### src/rtl/fb_write_arbiter.sv
// fb_write_arbiter: round-robin owner of the single framebuffer write port.
// Up to N_REQ requesters each get a burst of at most MAX_BURST beats; the
// winning beat is registered toward the framebuffer RAM one cycle after ack.
// Optional build macro VBLANK_GATE_EN: when defined, beats are accepted only
// while vblank is high (the owner keeps the grant and its count stalls).
module fb_write_arbiter #(
    parameter int N_REQ     = 12,
    parameter int ADDR_W    = 19,
    parameter int DATA_W    = 8,
    parameter int MAX_BURST = 16,
    parameter int FB_DEPTH  = 307200
) (
    input  logic                      clock,
    input  logic                      resetn,
    input  logic [N_REQ-1:0]          req,
    input  logic [N_REQ*ADDR_W-1:0]   req_addr,
    input  logic [N_REQ*DATA_W-1:0]   req_data,
    input  logic                      vblank,
    output logic [N_REQ-1:0]          grant,
    output logic [N_REQ-1:0]          ack,
    output logic                      wr_en,
    output logic [ADDR_W-1:0]         wr_addr,
    output logic [DATA_W-1:0]         wr_data,
    output logic                      oob_err
);

    localparam int PTR_W = (N_REQ > 1) ? $clog2(N_REQ) : 1;
    localparam int CNT_W = (MAX_BURST > 1) ? $clog2(MAX_BURST) : 1;
    localparam logic [ADDR_W:0]    FB_LIMIT  = (ADDR_W+1)'(FB_DEPTH);
    localparam logic [CNT_W-1:0]   LAST_BEAT = CNT_W'(MAX_BURST - 1);
    localparam logic [PTR_W-1:0]   PTR_INIT  = PTR_W'(N_REQ - 1);
    localparam logic [N_REQ-1:0]   ONE_HOT0  = N_REQ'(1);

    typedef enum logic {ST_IDLE, ST_BURST} state_t;

    state_t              state_q;
    logic [N_REQ-1:0]    grant_q;
    logic [PTR_W-1:0]    ptr_q;      // last winner; doubles as owner index in BURST
    logic [CNT_W-1:0]    cnt_q;
    logic                wr_en_q;
    logic [ADDR_W-1:0]   wr_addr_q;
    logic [DATA_W-1:0]   wr_data_q;
    logic                oob_q;

    logic                arb_vld_d;
    logic [PTR_W-1:0]    arb_idx_d;
    logic [PTR_W-1:0]    scan_idx;

    logic [ADDR_W-1:0]   addr_arr [N_REQ];
    logic [DATA_W-1:0]   data_arr [N_REQ];

    logic                beat_en;
    logic                owner_req;
    logic                beat;
    logic                addr_ok;

    // Unflatten the requester buses so the owner can be picked by index.
    generate
        for (genvar gi = 0; gi < N_REQ; gi++) begin : g_slice
            assign addr_arr[gi] = req_addr[gi*ADDR_W +: ADDR_W];
            assign data_arr[gi] = req_data[gi*DATA_W +: DATA_W];
        end
    endgenerate

`ifdef VBLANK_GATE_EN
    assign beat_en = vblank;
`else
    // vblank has no effect here; OR-ing keeps the port referenced.
    assign beat_en = vblank | 1'b1;
`endif

    assign owner_req = req[ptr_q];
    assign beat      = (state_q == ST_BURST) && owner_req && beat_en;
    assign addr_ok   = ({1'b0, addr_arr[ptr_q]} < FB_LIMIT);

    // grant_q is one-hot at the owner, so masking it gives the one-hot ack.
    assign ack = beat ? grant_q : '0;

    // Round-robin search: first request strictly after the last winner.
    always_comb begin
        arb_vld_d = 1'b0;
        arb_idx_d = ptr_q;
        scan_idx  = ptr_q;
        for (int off = 1; off <= N_REQ; off++) begin
            scan_idx = PTR_W'((int'(ptr_q) + off) % N_REQ);
            if (!arb_vld_d && req[scan_idx]) begin
                arb_vld_d = 1'b1;
                arb_idx_d = scan_idx;
            end
        end
    end

    // Arbitration FSM plus registered write path and sticky range error.
    always_ff @(posedge clock) begin
        if (!resetn) begin
            state_q   <= ST_IDLE;
            grant_q   <= '0;
            ptr_q     <= PTR_INIT;
            cnt_q     <= '0;
            wr_en_q   <= 1'b0;
            wr_addr_q <= '0;
            wr_data_q <= '0;
            oob_q     <= 1'b0;
        end else begin
            wr_en_q <= 1'b0;
            case (state_q)
                ST_IDLE: begin
                    if (arb_vld_d) begin
                        grant_q <= ONE_HOT0 << arb_idx_d;
                        ptr_q   <= arb_idx_d;
                        cnt_q   <= '0;
                        state_q <= ST_BURST;
                    end
                end
                ST_BURST: begin
                    if (beat) begin
                        cnt_q <= cnt_q + 1'b1;
                        if (addr_ok) begin
                            wr_en_q   <= 1'b1;
                            wr_addr_q <= addr_arr[ptr_q];
                            wr_data_q <= data_arr[ptr_q];
                        end else begin
                            oob_q <= 1'b1;
                        end
                    end
                    // Release on a dropped request or after the last allowed beat.
                    if (!owner_req || (beat && (cnt_q == LAST_BEAT))) begin
                        grant_q <= '0;
                        state_q <= ST_IDLE;
                    end
                end
                default: begin
                    grant_q <= '0;
                    state_q <= ST_IDLE;
                end
            endcase
        end
    end

    assign grant   = grant_q;
    assign wr_en   = wr_en_q;
    assign wr_addr = wr_addr_q;
    assign wr_data = wr_data_q;
    assign oob_err = oob_q;

endmodule

### config.mk
export PLATFORM = ihp-sg13g2
export DESIGN_NAME = fb_write_arbiter
export DESIGN_NICKNAME = d
export VERILOG_FILES = /design/src/rtl/fb_write_arbiter.sv
export SDC_FILE = /design/constraint.sdc
export NUM_CORES = 1
export LEC_CHECK = 0
export BUFFER_PORTS_ARGS = -buffer_cell sg13g2_buf_4
export CORE_MARGIN = 22
export CORE_UTILIZATION = 25
export CTS_BUF_LIST = sg13g2_buf_8
export DETAILED_ROUTE_END_ITERATION = 10
export SLEW_MARGIN = 40
export SYNTH_ARGS = -nofsm -noshare
export SYNTH_HDL_FRONTEND = slang
export SYNTH_SLANG_ARGS = --single-unit
### constraint.sdc
create_clock -name clock -period 4.1 [get_ports clock]
set_input_delay 0 -clock clock [delete_from_list [all_inputs] [get_ports clock]]
set_output_delay 0 -clock clock [all_outputs]
set_load 0.01 [all_outputs]
==> results of run 1 <==
-- Yosys cell counts --
| cell type | instances | area, µm² |
|---|---|---|
| mux2_2 | 2 | 39.92 |
| nor3_1 | 13 | 117.9 |
| dfrbpq_1 | 50 | 2449 |
| buf_2 | 32 | 290.3 |
| nor4_1 | 5 | 54.43 |
| a221oi_1 | 9 | 130.6 |
| inv_2 | 1 | 7.258 |
| or2_1 | 8 | 72.58 |
| nor4_2 | 4 | 87.09 |
| xnor2_1 | 7 | 101.6 |
| a21oi_1 | 36 | 326.6 |
| nand3_1 | 19 | 172.4 |
| or4_1 | 2 | 29.03 |
| a22oi_1 | 43 | 466.5 |
| nand4_1 | 11 | 119.8 |
| and2_1 | 23 | 208.7 |
| buf_1 | 34 | 246.8 |
| nor2_1 | 64 | 464.5 |
| nor2b_1 | 14 | 127.0 |
| mux2_1 | 55 | 997.9 |
| buf_16 | 2 | 90.72 |
| o21ai_1 | 68 | 616.9 |
| nand3b_1 | 5 | 63.50 |
| nor3_2 | 3 | 48.99 |
| or3_1 | 6 | 76.20 |
| and3_1 | 2 | 25.40 |
| nand2b_1 | 13 | 117.9 |
| xor2_1 | 3 | 43.55 |
| buf_4 | 17 | 246.8 |
| nand2_1 | 74 | 537.1 |
| nand2b_2 | 1 | 14.52 |
| a21o_1 | 3 | 38.10 |
| nor2b_2 | 1 | 12.70 |
| inv_1 | 14 | 76.20 |
| mux4_1 | 94 | 3582 |
| a21oi_2 | 1 | 14.52 |
| nor2_2 | 4 | 43.55 |
| tiehi | 1 | 7.258 |
| buf_8 | 4 | 94.35 |
-- registers in the layout, summed over array words and instances, names as in the netlist --
register and count:
oob_err 1, state_q 1, wr_en 1, wr_addr 19, wr_data 8, ptr_q 4, grant 12, cnt_q 4
-- stage by stage --
| stage | instances | hold slack, ns | util (%) | area, µm² | power, mW |
|---|---|---|---|---|---|
| floorplan | 797 | 0.1673 | - | 12620 | 3.322 |
| global placement | 1182 | 0.2309 | 36.95 | 17920 | 4.117 |
| detailed placement | 1182 | 0.2323 | 36.95 | 17920 | 4.135 |
| CTS | 1197 | 0.09616 | 37.45 | 18170 | 4.456 |
| global route | 1197 | 0.1172 | 37.45 | 18170 | 4.742 |
| finish | 1197 | 0.1153 | 37.45 | 18170 | 4.442 |
-- worst min-delay path: stages --
cell     delay (ns)
buf_4          0.06
inv_1          0.13
a21oi_1        0.06
-- power by group through the flow --
stage          clock (mW)  sequential (mW)  combinational [mW]
2_1_floorplan           0            0.943                2.38
6_report            0.302            0.945                3.19
5_1_grt             0.335            0.962                3.45
3_3_place_gp            0            0.950                3.17
3_5_place_dp            0            0.956                3.18
4_1_cts             0.315            0.949                3.19
-- cell type report --
| class | count | area [µm²] | area share (%) |
|---|---|---|---|
| Multi-Input combinational cell | 593 | 8753 | 48.17 |
| Sequential cell | 50 | 2449 | 13.48 |
| Clock buffer | 9 | 212.3 | 1.168 |
| Timing Repair Buffer | 474 | 6276 | 34.54 |
| Tie cell | 50 | 362.9 | 1.997 |
| Inverter | 15 | 83.46 | 0.4594 |
| Clock inverter | 6 | 32.66 | 0.1797 |
-- kinds of logic (layout without fill, tap and decap cells) --
family	after synthesis	count (layout)	share of synthesized area, %
AOI/OAI and AO/OA	160	160	13.00
xor gates and xnor gates	10	10	1.184
buffers and inverters	104	504	8.584
DFF	50	50	19.98
muxes	151	151	37.68
other	1	50	0.05920
and+or+nand+nor	272	272	19.52
-- cells in the final DEF, fill, tap and decap left out, types with 3 or more instances in the layout --
cell type	Yosys	layout
nor4_2	4	4
buf_4	17	390
mux4_1	94	94
nor4_1	5	5
or3_1	6	6
nor2_2	4	4
nand3_1	19	19
dfrbpq_1	50	50
nand2b_1	13	13
tiehi	1	50
buf_8	4	9
nor2b_1	14	14
a21oi_1	36	36
o21ai_1	68	68
nor3_2	3	3
inv_1	14	20
mux2_1	55	55
nor2_1	64	64
nand3b_1	5	5
xor2_1	3	3
xnor2_1	7	7
buf_2	32	3
nand4_1	11	11
nand2_1	74	74
a21o_1	3	3
or2_1	8	8
and2_1	23	23
a221oi_1	9	9
buf_1	34	81
nor3_1	13	13
a22oi_1	43	43
-- routing by layer --
layer	GRT usage, %	vias to the layer above	part of all wire (%)
Metal3	13.68	142	44
Metal1	-	3788	-
Metal4	0.1745	2	2.2
Metal5	0	-	0.028
Metal2	20.42	3515	54
-- how the worst max path moves through the flow --
stage	to	slack, ns	cells past startpoint
final	grant[2]	1.06	13
after global routing	wr_addr[16]	0.77	16
after CTS	wr_addr[16]	1.02	15
after detailed placement	wr_addr[13]	1.04	15
after global placement	wr_addr[12]	1.06	16
after floorplan	wr_data[0]	1.91	14
==> qor.csv, run 1 <==
stage,metric,value,unit
run,drv_cap,0,
clock_tree,clock_sinks,50,
sta,hold_viol_final,0,
floorplanning,die_height,265.5,µm
setup_path,max_stage_delay,0.37,ns
sta,fin_crit_sh,74.04,%
floorplanning,fp-row-count,58,
placement,gp_congestion,0.5888,
clock_tree,hold_buffers,0,
sta,rsz0062_at_grt,no,
logic_synthesis,synth_warnings,1,
finish,diodes,0,
floorplanning,io_pins,392,
finish,area_delta_synth_final,48.18,%
setup_path,worst-path-max-fanout,8,
power,power_density,244.5,mW/mm²
logic_synthesis,synth-seq-cells,50,
global_routing,grt_use_total,8.389,%
logic_synthesis,synth_seq_area_share,19.98,%
power,p_comb_share,71.9,%
drt,wl_metal4,1.029,mm
global_routing,grt_pass1_wl,64.67,mm
floorplanning,dieArea,0.07047,mm²
setup_path,worstPathRequired,4.14,ns
clock_tree,numCtsBuffers,9,
sta,fanout_violations,0,
drt,dr.first_iter.drc_count,391,
drt,drcViolationCount,0,
drt,drt-metal2-wl,25.41,mm
global_routing,antenna_found_initial,0,
setup_path,path_cells,buf_1 > buf_1 > mux4_1 > mux2_1 > nor3_2 > or3_1 > nand2_1 > nor3_2 > a221oi_1 > o21ai_1 > xnor2_1 > or3_1 > o21ai_1,
power,p_leak,2045,nW
setup_path,crit_arrival,3.07,ns
drt,antenna_left,0,
worst_hold_path,min_from,resetn,
clock_tree,clk_pin_slew,0.03,ns
setup_path,end_kind,flop,
power,pwr-share-seq,21.3,%
logic_synthesis,ys_types,39,
floorplanning,tap_cells,0,
sta,worstMarginPinSlew,0.4690,ns
floorplanning,die_w,265.5,µm
sta,setup_viol,0,
setup_path,crit_start,ptr_q[0],
clock_tree,clk_path_buf_depth,2,
logic_synthesis,avgSynthCellArea,16.39,µm²
placement,dpl.hpwl,41.72,mm
setup_path,r2r-start,ptr_q[0],
power,p_sw,1.788,mW
worst_hold_path,hold_class,in -> reg,
sta,fin_ws,1.064,ns
power,sw_frac_of_total,40.26,%
power,p_clk_share,6.8,%
finish,nets,1532,
sta,fin_crit,3.036,ns
setup_path,crit_slowest_cell,mux4_1,
worst_hold_path,holdPathEnd,state_q,
drt,wl,46.94,mm
setup_path,rrSetupSlack,1.06,ns
clock_tree,htreeDepth,3,
setup_path,critical_path_buf_inv_count,2,
drt,first_pass_iters,4,
setup_path,path_delay_family,simple AND/OR/NAND/NOR gates,
clock_tree,cts_resized,0,
clock_tree,cts_root_buf,buf_8,
clock_tree,postCtsSetupRepairBufs,0,
sta,skew,0.003133,ns
drt,vias_per_cell,6.221,
placement,port_buffers,390,
sta,report.final.slew_viol_count,0,
clock_tree,clkLatencyLatePin,0.18,ns
placement,place_ws,1.043,ns
worst_hold_path,holdPathStages,3,
logic_synthesis,netlist_area,0.01226,mm²
floorplanning,start_util,25.27,%
setup_path,rr_worst_depth,13,
global_routing,gr-total-overflow,0,
sta,max_freq,329.4,MHz
finish,n_fill_cell,3057,
clock_tree,cts_tree,done,
global_routing,grt_pass1_vias,8015,
power,p_int,2.651,mW
drt,wl_per_cell,39.21,µm
setup_path,critPathLaunchType,flop,
finish,drive_gt1_share,35.00,%
logic_synthesis,synthesis.instances,748,
sta,max_slew_margin,81.29,%
run_status,status,finished clean,
sta,tns,0,ns
drt,vias,7447,
setup_path,r2r-end,grant[2],
power,ir_worst_vdd,9460,µV
global_routing,grt_max_degree,9,
drt,route.metal3.wl,20.48,mm
floorplanning,fp.coreArea,0.04851,mm²
setup_path,path_class,reg -> reg,
(Power assumes the default switching activity.)
==> inputs of run 2 (changes only) <==
--- a/config.mk
+++ b/config.mk
@@ -5,6 +5,7 @@
 export SDC_FILE = /design/constraint.sdc
 export NUM_CORES = 1
 export LEC_CHECK = 0
+export ABC_AREA = 1
 export BUFFER_PORTS_ARGS = -buffer_cell sg13g2_buf_4
 export CORE_MARGIN = 22
 export CORE_UTILIZATION = 25
==> constraint.sdc (replaced) <==
create_clock -name clock -period 2.64 [get_ports clock]
set_input_delay 0 -clock clock [delete_from_list [all_inputs] [get_ports clock]]
set_output_delay 0 -clock clock [all_outputs]
set_load 0.01 [all_outputs]
==> run 2 against run 1 <==
Compared with the run above:
- sequential cell count unchanged
- clock power up 53%
- global-route usage rose by 1.2 points
- utilization increased by 4.6 points
- critical path type unchanged
- synthesized cell count is 19% higher
- clock skew hardly changed
- fmax rose by 17%
- wire length down 3.4%
- register-to-register slack worse by 1.0 ns
- non-clock buffer count is 71 higher
==> qor.csv, run 2 <==
stage,metric,value,unit,change
run_status,status,finished clean,,unchanged
finish,layout_commonest_cell,buf_4,,unchanged
sta,fanout_violations,0,,unchanged
floorplanning,die_w,245.9,µm,was 265.5 µm
global_routing,gr-total-overflow,0,,unchanged
sta,fin_crit_sh,98.70,%,was 74.04%
sta,setup_viol,0,,unchanged
power,p_comb_share,71.1,%,was 71.9%
power,p_total,6.857,mW,was 4.442 mW
setup_path,rrSetupSlack,0.03,ns,was 1.06 ns
sta,hold_viol_final,0,,unchanged
setup_path,crit_start,ptr_q[1],,was ptr_q[0]
sta,max_slew_margin,88.56,%,was 81.29%
logic_synthesis,synth_area_leader_cell,dfrbpq_1,,was mux4_1
sta,tns,0,ns,unchanged
logic_synthesis,synth_top_area_share,24.04,%,was 29.21%
setup_path,end_kind,flop,,unchanged
sta,worstMarginPinSlew,0.2867,ns,was 0.4690 ns
global_routing,grt_max_degree,9,,unchanged
clock_tree,cts_tree,done,,unchanged
floorplanning,fp.coreArea,0.04039,mm²,was 0.04851 mm²
placement,gp_congestion,0.6797,,was 0.5888
placement,place_ws,0.006059,ns,was 1.043 ns
finish,largest_reg_flops,19,,unchanged
floorplanning,die_height,245.9,µm,was 265.5 µm
clock_tree,htreeDepth,3,,unchanged
setup_path,cp_common_cell,buf_1,,
finish,fin_util,42.03,%,was 37.45%
logic_synthesis,ys.flop_type,dfrbpq_1,,unchanged
finish,drive_gt1_share,34.61,%,was 35.00%
power,pwr-share-seq,22.2,%,was 21.3%
finish,diodes,0,,unchanged
logic_synthesis,synth_warnings,1,,unchanged
setup_path,worst-path-max-fanout,8,,unchanged
logic_synthesis,synth_top_cells_by_count,"163 x a22oi_1, 149 x nand2_1, 148 x a21oi_1",,"was 94 x mux4_1, 74 x nand2_1, 68 x o21ai_1"
sta,report.final.slew_viol_count,0,,unchanged
global_routing,grt_pass1_wl,64.92,mm,was 64.67 mm
placement,dpl.hpwl,39.50,mm,was 41.72 mm
setup_path,critPathLaunchType,flop,,unchanged
logic_synthesis,synth_seq_area_share,24.04,%,was 19.98%
drt,vias_per_cell,5.911,,was 6.221
logic_synthesis,avgSynthCellArea,11.44,µm²,was 16.39 µm²
power,p_int,3.605,mW,was 2.651 mW
sta,skew,0.003175,ns,was 0.003133 ns
floorplanning,start_util,25.24,%,was 25.27%
sta,max_freq,383.8,MHz,was 329.4 MHz
setup_path,crit_path_end,ptr_q[1],,was grant[2]
placement,port_buffers,390,,unchanged
setup_path,max_stage_delay,0.27,ns,was 0.37 ns
clock_tree,clk_path_buf_depth,2,,unchanged
global_routing,grt_pass1_vias,8593,,was 8015
drt,first_pass_iters,5,,was 4
drt,vias,8471,,was 7447
setup_path,crit_slowest_cell,dfrbpq_2,,was mux4_1
setup_path,critical_path_buf_inv_count,31,,was 2
drt,wl,45.34,mm,was 46.94 mm
setup_path,path_class,reg -> reg,,unchanged
logic_synthesis,yosysMostFrequentCell,a22oi_1,,was mux4_1
logic_synthesis,synth_area_leaders,"dfrbpq_1 24%, a22oi_1 17%, a21oi_1 13%, nand2_1 11%, o21ai_1 3.8%",,"was mux4_1 29%, dfrbpq_1 20%, mux2_1 8.1%, o21ai_1 5.0%, nand2_1 4.4%"
setup_path,crit_cells,33,,was 13
global_routing,grt_use_total,9.574,%,was 8.389%
finish,area_delta_synth_final,66.52,%,was 48.18%
clock_tree,clkLatencyLatePin,0.18,ns,about the same
floorplanning,tap_cells,0,,unchanged
run,drv_cap,0,,unchanged
worst_hold_path,hold_class,in -> reg,,unchanged
power,p_sw,3.251,mW,was 1.788 mW
setup_path,path_delay_family,buffers and inverters,,was simple AND/OR/NAND/NOR gates
setup_path,r2r-start,ptr_q[1],,was ptr_q[0]
power,p_clk_share,6.7,%,was 6.8%
logic_synthesis,ys_types,31,,was 39
floorplanning,fp-row-count,53,,was 58
clock_tree,clock_sinks,50,,unchanged
power,power_density,404.0,mW/mm²,was 244.5 mW/mm²
finish,final_cell_mix,"395 x buf_4, 163 x a22oi_1, 148 x a21oi_1",,"was 390 x buf_4, 94 x mux4_1, 81 x buf_1"
setup_path,crit_arrival,2.65,ns,was 3.07 ns
sta,fin_ws,0.03439,ns,was 1.064 ns
setup_path,r2r-end,ptr_q[1],,was grant[2]
floorplanning,io_pins,392,,unchanged
finish,nets,1768,,was 1532
clock_tree,numCtsBuffers,9,,unchanged
drt,drcViolationCount,0,,unchanged
logic_synthesis,synthesis.instances,891,,was 748
power,sw_frac_of_total,47.41,%,was 40.26%
power,ir_worst_vdd,12260,µV,was 9460 µV
sta,rsz0062_at_grt,yes,,was no
floorplanning,dieArea,0.06048,mm²,was 0.07047 mm²
setup_path,rr_worst_depth,33,,was 13
drt,dr.first_iter.drc_count,503,,was 391
setup_path,worstPathRequired,2.69,ns,was 4.14 ns
logic_synthesis,netlist_area,0.01019,mm²,was 0.01226 mm²
global_routing,antenna_found_initial,0,,unchanged
drt,antenna_left,0,,unchanged
sta,fin_crit,2.606,ns,was 3.036 ns
logic_synthesis,synth-seq-cells,50,,unchanged
drt,wl_per_cell,31.64,µm,was 39.21 µm
clock_tree,clk_pin_slew,0.03,ns,about the same
power,p_leak,1581,nW,was 2045 nW
clock_tree,cts_root_buf,buf_8,,unchanged
==> run 2: what timing repair did <==
item / 4_1_cts / 5_1_grt
gates resized for setup: 1 / 18
hold buffers: 1 / 0
pin swaps: 0 / 8
setup buffers: 0 / 42
endpoints found under the setup margin: 1 / 34
hold endpoints to repair: 4 / 0
==> run 2: power groups by stage <==
| stage | Combinational (mW) | Clock (mW) | Sequential [mW] |
|---|---|---|---|
| floorplan | 3.09 | 0 | 1.52 |
| global placement | 4.57 | 0 | 1.52 |
| detailed placement | 4.60 | 0 | 1.53 |
| CTS | 4.62 | 0.476 | 1.52 |
| global route | 5.42 | 0.504 | 1.54 |
| finish | 4.87 | 0.463 | 1.52 |
==> run 2: cell type report <==
class | count | area [µm²]
fillers | 2627 | 23410
repair buffers | 545 | 6875
multi-input cells | 725 | 6744
flip-flops and latches | 50 | 2455
tie cells | 50 | 362.9
inverters | 48 | 292.1
clock buffers | 9 | 212.3
clock inverters | 6 | 32.66
==> run 2: logic make-up (layout without fill, tap and decap cells) <==
logic type / Yosys count / count (layout) / synth area share (%)
AOI/OAI and AO/OA: 361 / 361 / 35.36
xor gates and xnor gates: 2 / 2 / 0.2850
buffers and inverters: 115 / 608 / 10.06
DFF: 50 / 50 / 24.04
other: 1 / 50 / 0.07124
and+or+nand+nor: 362 / 362 / 30.17
==> run 2: through the flow <==
step                hold WS [ns]  instance area (µm²)  cells
finish                    0.1894                16970   1433
global route              0.1912                16970   1433
CTS                       0.1780                16600   1391
detailed placement        0.1832                16340   1375
global placement          0.1806                16330   1374
floorplan                 0.1673                10550    940
==> run 2: worst min-delay path, delay by kind of cell <==
kind | cells | cell delay (ns)
buf+inv | 1 | 0.06
simple gates | 1 | 0.05
compound gates | 3 | 0.19
==> run 2: routing by layer <==
layer | GRT usage [%] | vias to the layer above | routed length (µm)
Metal1 | - | 4264 | -
Metal2 | 21.49 | 3983 | 20940
Metal3 | 16.97 | 224 | 22870
Metal4 | 0.2859 | 0 | 1536
Metal5 | 0 | - | 0
==> run 2: how the worst min path moves through the flow <==
stage	startpoint	to	slack, ns	depth (start not counted)
5_1_grt	req_data[41]	wr_data[1]	0.19	5
4_1_cts	req_data[40]	wr_data[0]	0.18	5
3_5_place_dp	resetn	wr_addr[8]	0.18	3
6_report	req_data[40]	wr_data[0]	0.19	5
3_3_place_gp	resetn	wr_addr[8]	0.18	3
2_1_floorplan	wr_en	wr_en	0.17	0
==> inputs of run 3 (changes only) <==
--- a/config.mk
+++ b/config.mk
@@ -5,7 +5,6 @@
 export SDC_FILE = /design/constraint.sdc
 export NUM_CORES = 1
 export LEC_CHECK = 0
-export ABC_AREA = 1
 export BUFFER_PORTS_ARGS = -buffer_cell sg13g2_buf_4
 export CORE_MARGIN = 22
 export CORE_UTILIZATION = 25
==> run 3 against run 2 <==
Compared with the run above:
- cell count decreased by 8.7%
- sequential cell count unchanged
- worst hold slack got worse by 0.13 ns
- clock power increased by 2%
- combinational power increased by 13%
- first-iteration DRC count decreased by 35%
- highest routed layer unchanged
==> qor.csv, run 3 (synthesis gave the netlist of run 1 again) <==
stage,metric,value,unit,change
run_status,status,finished clean,,unchanged
sta,fin_crit_sh,92.07,%,was 98.70%
drt,vias_per_cell,5.963,,was 5.911
finish,nets,1644,,was 1768
floorplanning,die_height,265.5,µm,was 245.9 µm
global_routing,antenna_found_initial,0,,unchanged
sta,hold_slack,0.05949,ns,was 0.1894 ns
floorplanning,fp.coreArea,0.04851,mm²,was 0.04039 mm²
finish,n_fill_cell,3050,,was 2627
floorplanning,dieArea,0.07047,mm²,was 0.06048 mm²
setup_path,path_cells,buf_4 > buf_1 > nand2_1 > buf_1 > nor2_1 > a22oi_1 > and2_1 > or4_1 > nor3_2 > buf_1 > a22oi_1 > o21ai_1 > a22oi_1 > buf_2 > or3_1 > o21ai_1,,
finish,largest_reg_flops,19,,unchanged
drt,wl_per_cell,37.20,µm,was 31.64 µm
finish,drive_gt1_share,34.68,%,was 34.61%
setup_path,crit_arrival,2.48,ns,was 2.65 ns
sta,hold_viol_final,0,,unchanged
clock_tree,numCtsBuffers,9,,unchanged
sta,rsz0062_at_grt,no,,was yes
finish,finalNonFillerCells,1309,,was 1433
placement,placed_cells,1290,,was 1375
clock_tree,htreeDepth,3,,unchanged
finish,diodes,0,,unchanged
sta,fin_crit,2.431,ns,was 2.606 ns
drt,dr.first_iter.drc_count,329,,was 503
floorplanning,io_pins,392,,unchanged
power,ir_worst_vdd,6677,µV,was 12260 µV
finish,area_delta_synth_final,56.13,%,was 66.52%
drt,wl,48.70,mm,was 45.34 mm
sta,worstMarginPinSlew,0.3950,ns,was 0.2867 ns
placement,place_ws,0.1624,ns,was 0.006059 ns
finish,final_cell_mix,"397 x buf_4, 161 x buf_1, 94 x mux4_1",,"was 395 x buf_4, 163 x a22oi_1, 148 x a21oi_1"
setup_path,max_stage_delay,0.23,ns,was 0.27 ns
placement,port_buffers,390,,unchanged
power,p_leak,1991,nW,was 1581 nW
worst_hold_path,hold_class,in -> reg,,unchanged
setup_path,critical_path_buf_inv_count,5,,was 31
drt,vias,7806,,was 8471
global_routing,grt_pass1_wl,67.50,mm,was 64.92 mm
clock_tree,cts_tree,done,,unchanged
sta,tns,0,ns,unchanged
floorplanning,fp-row-count,58,,was 53
floorplanning,start_util,25.27,%,was 25.24%
placement,gp_congestion,0.5871,,was 0.6797
setup_path,worst-path-max-fanout,8,,unchanged
clock_tree,clk_path_buf_depth,2,,unchanged
clock_tree,clkLatencyLatePin,0.18,ns,about the same
drt,first_pass_iters,4,,was 5
setup_path,worstPathRequired,2.69,ns,about the same
global_routing,grt_max_degree,9,,unchanged
setup_path,critPathLaunchType,flop,,unchanged
floorplanning,die_w,265.5,µm,was 245.9 µm
clock_tree,hold_buffers,0,,was 1
power,power_density,389.9,mW/mm²,was 404.0 mW/mm²
placement,dpl.hpwl,43.41,mm,was 39.50 mm
sta,max_freq,411.4,MHz,was 383.8 MHz
sta,report.final.slew_viol_count,0,,unchanged
sta,skew,0.005293,ns,was 0.003175 ns
setup_path,crit_slowest_cell,dfrbpq_1,,was dfrbpq_2
drt,antenna_left,0,,unchanged
finish,layout_commonest_cell,buf_4,,unchanged
global_routing,grt_use_total,8.733,%,was 9.574%
setup_path,path_delay_family,simple AND/OR/NAND/NOR gates,,was buffers and inverters
sta,fin_ws,0.2093,ns,was 0.03439 ns
sta,setup_viol,0,,unchanged
floorplanning,tap_cells,0,,unchanged
global_routing,grt_pass1_vias,8403,,was 8593
run,drv_cap,0,,unchanged
clock_tree,cts_root_buf,buf_8,,unchanged
drt,drcViolationCount,0,,unchanged
sta,fanout_violations,0,,unchanged
clock_tree,clk_pin_slew,0.04,ns,was 0.03 ns
setup_path,path_class,reg -> reg,,unchanged
global_routing,gr-total-overflow,0,,unchanged
clock_tree,clock_sinks,50,,unchanged
sta,max_slew_margin,84.25,%,was 88.56%
setup_path,end_kind,flop,,unchanged
[run 3: per-stage QoR]
stage / power [mW] / cell area, µm² / util, %
5_1_grt: 7.962 / 19140 / 39.46
3_3_place_gp: 6.891 / 18850 / 38.86
6_report: 7.465 / 19140 / 39.46
3_5_place_dp: 6.934 / 18850 / 38.86
4_1_cts: 7.444 / 19100 / 39.37
2_1_floorplan: 5.159 / 12620 / -
[run 3: layout make-up]
| class | instances | area, µm² | share of cell area, % |
|---|---|---|---|
| Multi-Input combinational cell | 593 | 8756 | 45.74 |
| Timing Repair Buffer | 586 | 7243 | 37.84 |
| Sequential cell | 50 | 2451 | 12.80 |
| Tie cell | 50 | 362.9 | 1.896 |
| Clock buffer | 9 | 212.3 | 1.109 |
| Inverter | 15 | 85.28 | 0.4455 |
| Clock inverter | 6 | 32.66 | 0.1706 |
[run 3: final timing paths]
| path | startpoint | end | slack (ns) | depth (start not counted) |
|---|---|---|---|---|
| min reg2reg | oob_err | oob_err | 0.29 | 2 |
| max | ptr_q[1] | grant[4] | 0.21 | 16 |
| max reg2reg | ptr_q[1] | grant[4] | 0.21 | 16 |
| min | resetn | state_q | 0.06 | 3 |
[run 3: worst register-to-register path: cells and delay by family (launching register included)]
family	cells	stage delay (ns)
AO/OA/AOI/OAI	5	0.49
AND/OR/NAND/NOR	6	0.93
buffers and inverters	5	0.69
flip-flops	1	0.23
[run 3: where the power goes]
| part | switching (mW) | internal, mW |
|---|---|---|
| combinational | 2.60 | 2.91 |
| clock | 0.214 | 0.258 |
| sequential | 0.126 | 1.35 |
| total | 2.94 | 4.52 |
[run 3: layer usage]
metal,up-vias,wire [µm],global-route usage [%]
Metal2,3641,26070,21.13
Metal3,146,21410,14.35
Metal1,4019,-,-
Metal4,0,1210,0.1745
Metal5,-,0,0
[run 3: timing repair]
action	in CTS	in global routing
gates resized for setup	0	6
setup buffers	0	4
endpoints found under the setup margin	0	29
